[src/rtl/operand_fetch.sv]
// Operand fetch stage: scoreboard-based hazard stall, writeback bypass of source
// operands, and a single registered output slot with valid/ready handshake.
module operand_fetch #(
  parameter int unsigned CNT_W = 2
) (
  input  logic        clk,
  input  logic        reset,
  input  logic        in_valid,
  output logic        in_ready,
  input  logic [4:0]  in_rs1,
  input  logic [4:0]  in_rs2,
  input  logic [4:0]  in_rd,
  input  logic        in_use1,
  input  logic        in_use2,
  input  logic        in_regwrite,
  output logic [4:0]  rf_rs1,
  output logic [4:0]  rf_rs2,
  input  logic [31:0] rf_readdata1,
  input  logic [31:0] rf_readdata2,
  input  logic        wb_valid,
  input  logic [4:0]  wb_rd,
  input  logic [31:0] wb_data,
  output logic        rf_regwrite,
  output logic [4:0]  rf_rd,
  output logic [31:0] rf_writedata,
  output logic        out_valid,
  input  logic        out_ready,
  output logic [31:0] out_op1,
  output logic [31:0] out_op2,
  output logic [4:0]  out_rd,
  output logic        out_regwrite
);

  localparam int unsigned NREG = 32;

  logic [CNT_W-1:0] cnt [NREG];
  logic [NREG-1:0]  inc_vec;
  logic [NREG-1:0]  dec_vec;
  logic             wb_hit1, wb_hit2, wb_hitd;
  logic             haz1, haz2, hazd, hazard, fire;
  logic [31:0]      op1, op2;

  assign rf_rs1       = in_rs1;
  assign rf_rs2       = in_rs2;
  assign rf_regwrite  = wb_valid && (wb_rd != 5'd0);
  assign rf_rd        = wb_rd;
  assign rf_writedata = wb_data;

  assign wb_hit1 = wb_valid && (wb_rd == in_rs1) && (in_rs1 != 5'd0);
  assign wb_hit2 = wb_valid && (wb_rd == in_rs2) && (in_rs2 != 5'd0);
  assign wb_hitd = wb_valid && (wb_rd == in_rd)  && (in_rd  != 5'd0);

  // A source is safe once its last pending write is retiring this very cycle.
  assign haz1 = in_use1 && (in_rs1 != 5'd0) && (cnt[in_rs1] != '0)
                && !((cnt[in_rs1] == CNT_W'(1)) && wb_hit1);
  assign haz2 = in_use2 && (in_rs2 != 5'd0) && (cnt[in_rs2] != '0)
                && !((cnt[in_rs2] == CNT_W'(1)) && wb_hit2);
  // Saturated counter would overflow on another issue unless one retires now.
  assign hazd = in_regwrite && (in_rd != 5'd0) && (cnt[in_rd] == '1) && !wb_hitd;

  assign hazard   = haz1 || haz2 || hazd;
  assign in_ready = !hazard && (!out_valid || out_ready);
  assign fire     = in_valid && in_ready;

  always_comb begin
    op1 = 32'd0;
    op2 = 32'd0;
    if (in_use1 && (in_rs1 != 5'd0)) op1 = wb_hit1 ? wb_data : rf_readdata1;
    if (in_use2 && (in_rs2 != 5'd0)) op2 = wb_hit2 ? wb_data : rf_readdata2;
  end

  always_comb begin
    inc_vec = '0;
    dec_vec = '0;
    if (fire && in_regwrite && (in_rd != 5'd0)) inc_vec[in_rd] = 1'b1;
    if (wb_valid && (wb_rd != 5'd0) && (cnt[wb_rd] != '0)) dec_vec[wb_rd] = 1'b1;
  end

  // Scoreboard; entry 0 is never updated and stays at its reset value.
  always_ff @(posedge clk or posedge reset) begin
    if (reset) begin
      for (int unsigned r = 0; r < NREG; r++) cnt[r] <= '0;
    end else begin
      for (int unsigned r = 1; r < NREG; r++) begin
        if (inc_vec[r] && !dec_vec[r])      cnt[r] <= cnt[r] + CNT_W'(1);
        else if (dec_vec[r] && !inc_vec[r]) cnt[r] <= cnt[r] - CNT_W'(1);
      end
    end
  end

  always_ff @(posedge clk or posedge reset) begin
    if (reset) begin
      out_valid    <= 1'b0;
      out_op1      <= 32'd0;
      out_op2      <= 32'd0;
      out_rd       <= 5'd0;
      out_regwrite <= 1'b0;
    end else if (fire) begin
      out_valid    <= 1'b1;
      out_op1      <= op1;
      out_op2      <= op2;
      out_rd       <= in_rd;
      out_regwrite <= in_regwrite && (in_rd != 5'd0);
    end else if (out_valid && out_ready) begin
      out_valid    <= 1'b0;
    end
  end

endmodule

[config.mk]
export PLATFORM = ihp-sg13g2
export DESIGN_NAME = operand_fetch
export DESIGN_NICKNAME = d
export VERILOG_FILES = /design/src/rtl/operand_fetch.sv
export SDC_FILE = /design/constraint.sdc
export NUM_CORES = 1
export LEC_CHECK = 0
export BUFFER_PORTS_ARGS = -buffer_cell sg13g2_buf_2
export CAP_MARGIN = 15
export CORE_ASPECT_RATIO = 0.7
export CORE_MARGIN = 20
export CORE_UTILIZATION = 34
export CTS_BUF_LIST = sg13g2_buf_4 sg13g2_buf_8 sg13g2_buf_16
export DETAILED_ROUTE_END_ITERATION = 12
export PLACE_DENSITY = 0.61
export SLEW_MARGIN = 10
export SYNTH_ARGS = -nofsm -noshare
export SYNTH_HDL_FRONTEND = slang
export SYNTH_SLANG_ARGS = --single-unit
[constraint.sdc]
create_clock -name clk -period 2.9 [get_ports clk]
set_clock_uncertainty 0.2 [all_clocks]
set_input_delay 0 -clock clk [delete_from_list [all_inputs] [get_ports clk]]
set_output_delay 0 -clock clk [all_outputs]
set_load 0.02 [all_outputs]
==> impl_metrics.ini, run 1 <==
[worst_setup_path]
r2r_start = cnt[14]
crit_required_ns = 2.86
slowest_stage = dlygate4sd3_1
crit_chain = dlygate4sd3_1, buf_2, buf_1, nor2b_1, and2_1, a22oi_1, and4_1, a21oi_1, buf_1, nand3_1, xor2_1, xnor2_1, dlygate4sd3_1
crit_path_start_kind = input pin
crit_path_max_fanout = 8
critPathBufInv = 5
slowest_delay_ns = 0.41
cp-startpoint = wb_rd[4]
critical_path.top_delay_family = buffers and inverters
cp.arrival_ns = 2.68
end_kind = flop
path_class = in2reg

[placed_design]
io_buffers = 243
dpl_cell_area_um2 = 20100
place_hpwl_um = 42100
place.gp.congestion = 0.570

[worst_hold_path]
hp-start = in_rs1[4]
hp-class = in2out

[floorplan]
dieHeight_um = 236
num_rows = 51
die_x_um = 319
core_um2 = 53800
ios = 244
tapCellCount = 0
floorplan.initialDensity = 0.346
die-area_um2 = 75200

[yosys]
ys_warn_count = 1
synth_cells = 1125
ys.flop_type = dfrbpq_1
synth-seq-area-share = 0.351
ys_seq_elements = 133
netlist-cell-type-count = 33
avgSynthCellArea_um2 = 16.5
syn_area_um2 = 18600
syn_nets = 1249

[sta]
setup_viol = 0
hold_viol_final = 0
max_freq_mhz = 368
fin_crit_sh = 0.937
slew_viol_final = 0
drv_fanout = 1
min_period_ns = 2.72
rsz0062_at_grt = no
worstMarginPinSlew_ns = 0.577
slew_headroom = 0.770
tns_ns = 0

[global_routing]
grt_use_total = 0.0966
grt_max_degree = 17
grt_pass1_wl_um = 82100
grt_overflow = 0
antenna_found_initial = 0
grt_pass1_vias = 10300

[clock_tree]
path_clk_slew_ns = 0.02
clock_latency_ns = 0.29
cts_sinks = 133
cts_buffers = 49
h-tree-depth = 5
ctsResizeCount = 0
clockBufferDepth = 3
cts_root_buf = buf_16
tritoncts = done

[power_and_ir_drop]
p_comb_frac = 0.247
p_leak_nw = 2020
peakVddDrop_v = 0.0169
internal-power_mw = 7.11
power_density_nw_per_um2 = 383
switching_share = 0.262
p_seq_frac = 0.410
power.net_switching_mw = 2.53
pwr-share-clk = 0.343

[cells_and_area]
drive_above_1_share = 0.202
final_cell_area_um2 = 25200
nets = 1672
area_delta_synth_final_pct = 35.5
layout_commonest_cell = buf_2
final_cell_mix = buf_2 (253), dlygate4sd3_1 (173), dfrbpq_1 (133)
antenna_cells = 0

[job]
cap_viol_max_count = 0

[route]
first_pass_iters = 5
antenna_left = 0
wl_per_cell_um = 37.1
wirelength_um = 57600
vias = 10300
dr.first_iter.drc_count = 723
drc = 0
viasPerCell = 6.63

[run_status]
status = finished with violations
violations = max-fanout violations
[metal layers]
metal	global-route usage	vias up	routed length, µm
Metal4	0.00496	6	2910
Metal2	0.222	4961	27700
Metal1	-	4902	-
Metal3	0.165	415	26800
Metal5	0.000725	-	148
[sequential cells by signal, indices dropped and copies added, names as in the netlist]
register	flops
cnt	62
out_op1	32
out_op2	32
out_rd	5
out_regwrite	1
out_valid	1
[kinds of logic (layout without fill, tap and decap cells)]
group	after synthesis	count (layout)	share of synthesized area
AO/OA/AOI/OAI	110	110	0.0576
XOR/XNOR	76	76	0.0594
buffers and inverters	200	626	0.101
flip-flops	133	133	0.351
multiplexers	172	172	0.215
AND/OR/NAND/NOR	434	434	0.216
[synthesized netlist by cell type, types with 16 or more instances]
master | count | area, µm²
nand2_1 | 102 | 740
a21oi_1 | 42 | 381
mux4_1 | 44 | 1680
nand4_1 | 43 | 468
o21ai_1 | 49 | 445
nand3_1 | 84 | 762
mux2_1 | 128 | 2320
buf_4 | 30 | 435
nand2b_1 | 16 | 145
nor2_1 | 32 | 232
nor4_1 | 17 | 185
buf_1 | 116 | 842
and2_1 | 53 | 481
or2_1 | 24 | 218
buf_2 | 21 | 191
xnor2_1 | 53 | 769
inv_1 | 20 | 109
dfrbpq_1 | 133 | 6520
nor2b_1 | 17 | 154
xor2_1 | 23 | 334
[worst paths after layout]
kind	to	slack, ns	cells after the start
setup / recovery	cnt[60]	0.18	13
hold / removal	rf_rs1[4]	0.002	2
setup reg to reg	cnt[60]	0.27	9
hold reg to reg	out_op2[0]	0.11	1
max in group asynchronous	cnt[13]	1.78	5
min in group asynchronous	out_op2[20]	0.14	3
[repair_timing]
| item | 4_1_cts | 5_1_grt |
|---|---|---|
| endpoints found under the hold margin | 118 | 0 |
| hold buffers | 173 | 0 |
| endpoints found under the setup margin | 0 | 5 |
| setup buffers | 0 | 2 |
[power groups by stage]
| stage | Clock, mW | Combinational [mW] | Sequential [mW] |
|---|---|---|---|
| 2_1_floorplan | 0 | 1.52 | 3.79 |
| 3_3_place_gp | 0 | 2.17 | 3.91 |
| 3_5_place_dp | 0 | 2.18 | 3.93 |
| 4_1_cts | 3.32 | 2.35 | 3.92 |
| 5_1_grt | 3.42 | 2.52 | 4.00 |
| 6_report | 3.31 | 2.38 | 3.95 |
[area by class of cell]
type	instances	area, µm²
flip-flops and latches	133	6520
repair buffers	552	6110
clock buffers	49	2220
clock inverters	5	27.2
inverters	20	109
multi-input cells	792	10200
fillers	3025	28600
[through the flow]
step                std cells  setup slack [ns]  total power [mW]  hold slack (ns)  utilization
floorplan                1125             0.220              5.32           -0.109            -
global placement         1322             0.521              6.09          -0.0376        0.373
detailed placement       1322             0.454              6.12          -0.0390        0.373
CTS                      1549             0.155              9.59          0.00353        0.468
global route             1551            0.0704              9.94           0.0171        0.468
finish                   1551             0.182              9.63          0.00194        0.468
Note: power is estimated with default switching activity, not from simulation.
==> inputs of run 2 (changes only) <==
Settings changed: CORE_MARGIN 20 to unset, HOLD_SLACK_MARGIN set to 0.03.
==> impl_metrics.ini, run 2 (synthesis gave the netlist of run 1 again) <==
[run_status]
status = finished with violations
violations = max-fanout violations

[route]
vias = 10200
first_pass_iters = 6
viasPerCell = 6.58
wirelength_um = 56800
wl_per_cell_um = 36.5
drc = 0
antenna_left = 0
dr.first_iter.drc_count = 758

[sta]
drv_fanout = 1
rsz0062_at_grt = no
slew_headroom = 0.749
worstMarginPinSlew_ns = 0.629
fin_crit_sh = 0.895
tns_ns = 0
slew_viol_final = 0
max_freq_mhz = 385
setup_ws_ns = 0.305
whs_ns = 0.0248
setup_viol = 0
min_period_ns = 2.60
hold_viol_final = 0

[clock_tree]
clock_latency_ns = 0.29
clockBufferDepth = 3
cts_sinks = 133
cts_root_buf = buf_16
tritoncts = done
h-tree-depth = 5
ctsResizeCount = 0
cts_buffers = 49

[worst_setup_path]
slowest_stage = dlygate4sd3_1
crit_chain = dlygate4sd3_1, buf_2, buf_1, mux2_1, a22oi_1, o21ai_1, a221oi_1, a221oi_1, buf_1, buf_1, nor4_1, buf_2
worst_path_most_repeated_cell = buf_1
slowest_delay_ns = 0.35
path_class = in2out
crit_path_start_kind = input pin
cp-startpoint = in_rd[0]
crit_required_ns = 2.70
cp.arrival_ns = 2.40
ff2ff_path_depth = 11
crit_path_max_fanout = 8
r2r_start = cnt[6]
end_kind = output port

[cells_and_area]
top_regs = cnt: 62 flops, out_op1: 32 flops, out_op2: 32 flops
layout_commonest_cell = buf_2
final_cell_mix = buf_2 (249), dlygate4sd3_1 (177), dfrbpq_1 (133)
regMostFlops = cnt
area_delta_synth_final_pct = 35.4
nets = 1676
antenna_cells = 0
drive_above_1_share = 0.196
largest_reg_flops = 62
fillers = 3009

[floorplan]
num_rows = 51
floorplan.initialDensity = 0.346
core_um2 = 53800
ios = 244
dieHeight_um = 231
tapCellCount = 0
die-area_um2 = 72500
die_x_um = 314

[worst_hold_path]
hp-start = in_rs1[3]
min_path_cells = 2
hp-class = in2out

[global_routing]
grt_pass1_vias = 10600
grt_max_degree = 17
antenna_found_initial = 0
grt_use_total = 0.100
grt_overflow = 0
grt_pass1_wl_um = 83000

[placed_design]
place_hpwl_um = 41600
io_buffers = 243
place.gp.congestion = 0.534
place_ws_ns = 0.344

[power_and_ir_drop]
peakVddDrop_v = 0.0120
total_power_mw = 9.60
p_leak_nw = 2020
power_density_nw_per_um2 = 381

[job]
cap_viol_max_count = 0
==> run 2: cell count changes in the layout (fill, tap and decap cells not counted), sizes merged <==
cell / delta
dlygate4sd3: +4
==> run 2: where the power goes <==
group,switching [mW],internal [mW],total [mW]
sequential,0.536,3.39,3.93
combinational,1.12,1.25,2.37
clock,0.858,2.45,3.31
total,2.51,7.09,9.60
==> run 2: cell type report <==
| class | count | area [µm²] | share of cell area |
|---|---|---|---|
| multi-input combinational | 792 | 10200 | 0.405 |
| sequential | 133 | 6520 | 0.259 |
| timing repair buffer | 556 | 6110 | 0.243 |
| clock buffer | 49 | 2220 | 0.0883 |
| inverter | 20 | 109 | 0.00433 |
| clock inverter | 5 | 27.2 | 0.00108 |
==> run 2: path summary, 6_finish.rpt <==
kind                               end  slack (ns)
setup / recovery              in_ready        0.30
hold / removal               rf_rs1[3]        0.02
setup reg to reg               cnt[44]        0.39
hold reg to reg             out_op1[9]        0.11
max in group asynchronous       cnt[2]        1.44
min in group asynchronous  out_op2[26]        0.29
==> run 2: repair_timing <==
action                                 CTS  global route
setup buffers                            0             0
hold buffers                           177             0
endpoints found under the hold margin  140             0
==> run 2: worst max-delay path: cells and delay by family <==
kind	cells	cell delay, ns
buffers and inverters	6	1.30
AO/OA/AOI/OAI	4	0.58
AND/OR/NAND/NOR	1	0.29
multiplexers	1	0.23
==> run 2: metrics by stage <==
stage	instance area [µm²]	std cells	utilization
after detailed placement	20000	1324	0.372
final	25200	1555	0.468
after CTS	25200	1555	0.468
after global placement	20000	1324	0.372
after floorplan	18600	1125	-
after global routing	25200	1555	0.468
==> run 2: routing by layer <==
layer   track usage  routed length [µm]  up-vias
Metal3        0.173               26700      388
Metal2        0.221               26200     4912
Metal4       0.0115                3660       22
Metal1            -                   -     4914
Metal5     0.000571                 267        -
==> inputs of run 3 (changes only) <==
Clock period 2.9 ns to 2.6 ns, I/O delays scaled along.
==> impl_metrics.ini, run 3 (synthesis gave the netlist of run 1 again) <==
[worst_setup_path]
crit_required_ns = 2.57
crit_path_max_fanout = 7
end_kind = flop
r2r_slack_ns = 0.16
cp.arrival_ns = 2.51
path_class = in2reg
r2r_start = cnt[50]
reg2reg_to = cnt[58]
crit_path_start_kind = input pin
ff2ff_path_depth = 11

[cells_and_area]
top_regs = cnt: 62 flops, out_op1: 32 flops, out_op2: 32 flops
fillers = 3016
largest_reg_flops = 62
area_delta_synth_final_pct = 36.6
drive_above_1_share = 0.206
layout_commonest_cell = buf_2
regMostFlops = cnt
antenna_cells = 0
nets = 1691
final_cell_mix = buf_2 (264), dlygate4sd3_1 (183), dfrbpq_1 (133)

[placed_design]
io_buffers = 243
place.gp.congestion = 0.522
place_ws_ns = 0.214
place_hpwl_um = 42600

[global_routing]
grt_max_degree = 17
grt_pass1_vias = 10500
grt_use_total = 0.101
grt_overflow = 0
antenna_found_initial = 0
grt_pass1_wl_um = 83500

[route]
first_pass_iters = 5
metal4_length_um = 2680
wl_metal3_um = 26800
dr.first_iter.drc_count = 723
drc = 0
metal2Wirelength_um = 26900
vias = 10200
maxUsedRoutingLayer = Metal5
wirelength_um = 57100
antenna_left = 0
wl_per_cell_um = 36.4
viasPerCell = 6.51

[floorplan]
core_um2 = 53800
num_rows = 51
die-area_um2 = 72500
dieHeight_um = 231
die_x_um = 314
tapCellCount = 0
ios = 244
floorplan.initialDensity = 0.346

[sta]
worstMarginPinSlew_ns = 0.672
setup_ws_ns = 0.0632
hold_viol_final = 0
tns_ns = 0
drv_fanout = 1
max_freq_mhz = 394
fin_crit_sh = 0.976
min_period_ns = 2.54
slew_headroom = 0.732
setup_viol = 0
rsz0062_at_grt = no
slew_viol_final = 0

[clock_tree]
cts_sinks = 133
tritoncts = done
clockBufferDepth = 3
cts_root_buf = buf_16
path_clk_slew_ns = 0.02
h-tree-depth = 5
clock_latency_ns = 0.29
cts_buffers = 49

[run_status]
status = finished with violations
violations = max-fanout violations

[power_and_ir_drop]
peakVddDrop_v = 0.00586
power_density_nw_per_um2 = 423
p_leak_nw = 2010

[job]
cap_viol_max_count = 0

[worst_hold_path]
whs_endpoint = rf_rs2[1]
hp-class = in2out
min_path_cells = 2
hp-start = in_rs2[1]
[run 3: cell count changes in the layout (fill, tap and decap cells not counted), sizes merged]
cell	change
buf	+9
dlygate4sd3	+6
[run 3: report_power, final]
part	internal, mW	switching (mW)
Sequential	3.78	0.613
Combinational	1.41	1.25
Clock	2.73	0.958
Total	7.92	2.82
[run 3: area by class of cell]
type                            instances  area, µm²  share of cell area
Clock buffer                           49       2220              0.0876
Clock inverter                          5       27.2             0.00107
Inverter                               20        111             0.00436
Multi-Input combinational cell        792      10200               0.402
Sequential cell                       133       6520               0.257
Timing Repair Buffer                  571       6310               0.249
[run 3: how the worst max path moves through the flow]
stage	start	endpoint
floorplan	cnt[57]	out_op2[0]
global placement	wb_rd[0]	cnt[38]
detailed placement	in_rs2[0]	cnt[13]
CTS	in_rd[0]	cnt[58]
global route	cnt[30]	in_ready
finish	wb_rd[1]	cnt[58]
[run 3: worst max-delay path: stages]
cell and delay [ns]:
dlygate4sd3_1 0.34, buf_2 0.12, buf_1 0.17, buf_1 0.20
mux4_1 0.18, a22oi_1 0.11, nand4_1 0.23, o21ai_1 0.21
buf_1 0.13, buf_2 0.15, nor3_1 0.06, nand2b_1 0.10
xnor2_1 0.10, dlygate4sd3_1 0.39
[run 3: layer usage]
layer / global-route usage / up-vias
Metal1: - / 4949
Metal2: 0.225 / 4846
Metal3: 0.175 / 399
Metal4: 0.00564 / 31
Metal5: 0.00333 / -
[run 3: timing repair]
action	CTS	global route
setup buffers	0	2
hold endpoints to repair	147	0
setup endpoints to repair	0	14
hold buffers	183	0
resized for setup	0	8
[run 3: through the flow]
stage / hold WS, ns / total power [mW] / utilization / area, µm² / cells
after floorplan: -0.109 / 5.92 / - / 18600 / 1125
after global placement: -0.0388 / 6.76 / 0.374 / 20100 / 1331
after detailed placement: -0.0399 / 6.81 / 0.374 / 20100 / 1331
after CTS: 0.0306 / 10.7 / 0.471 / 25300 / 1568
after global routing: 0.0404 / 11.1 / 0.472 / 25400 / 1570
final: 0.0302 / 10.7 / 0.472 / 25400 / 1570
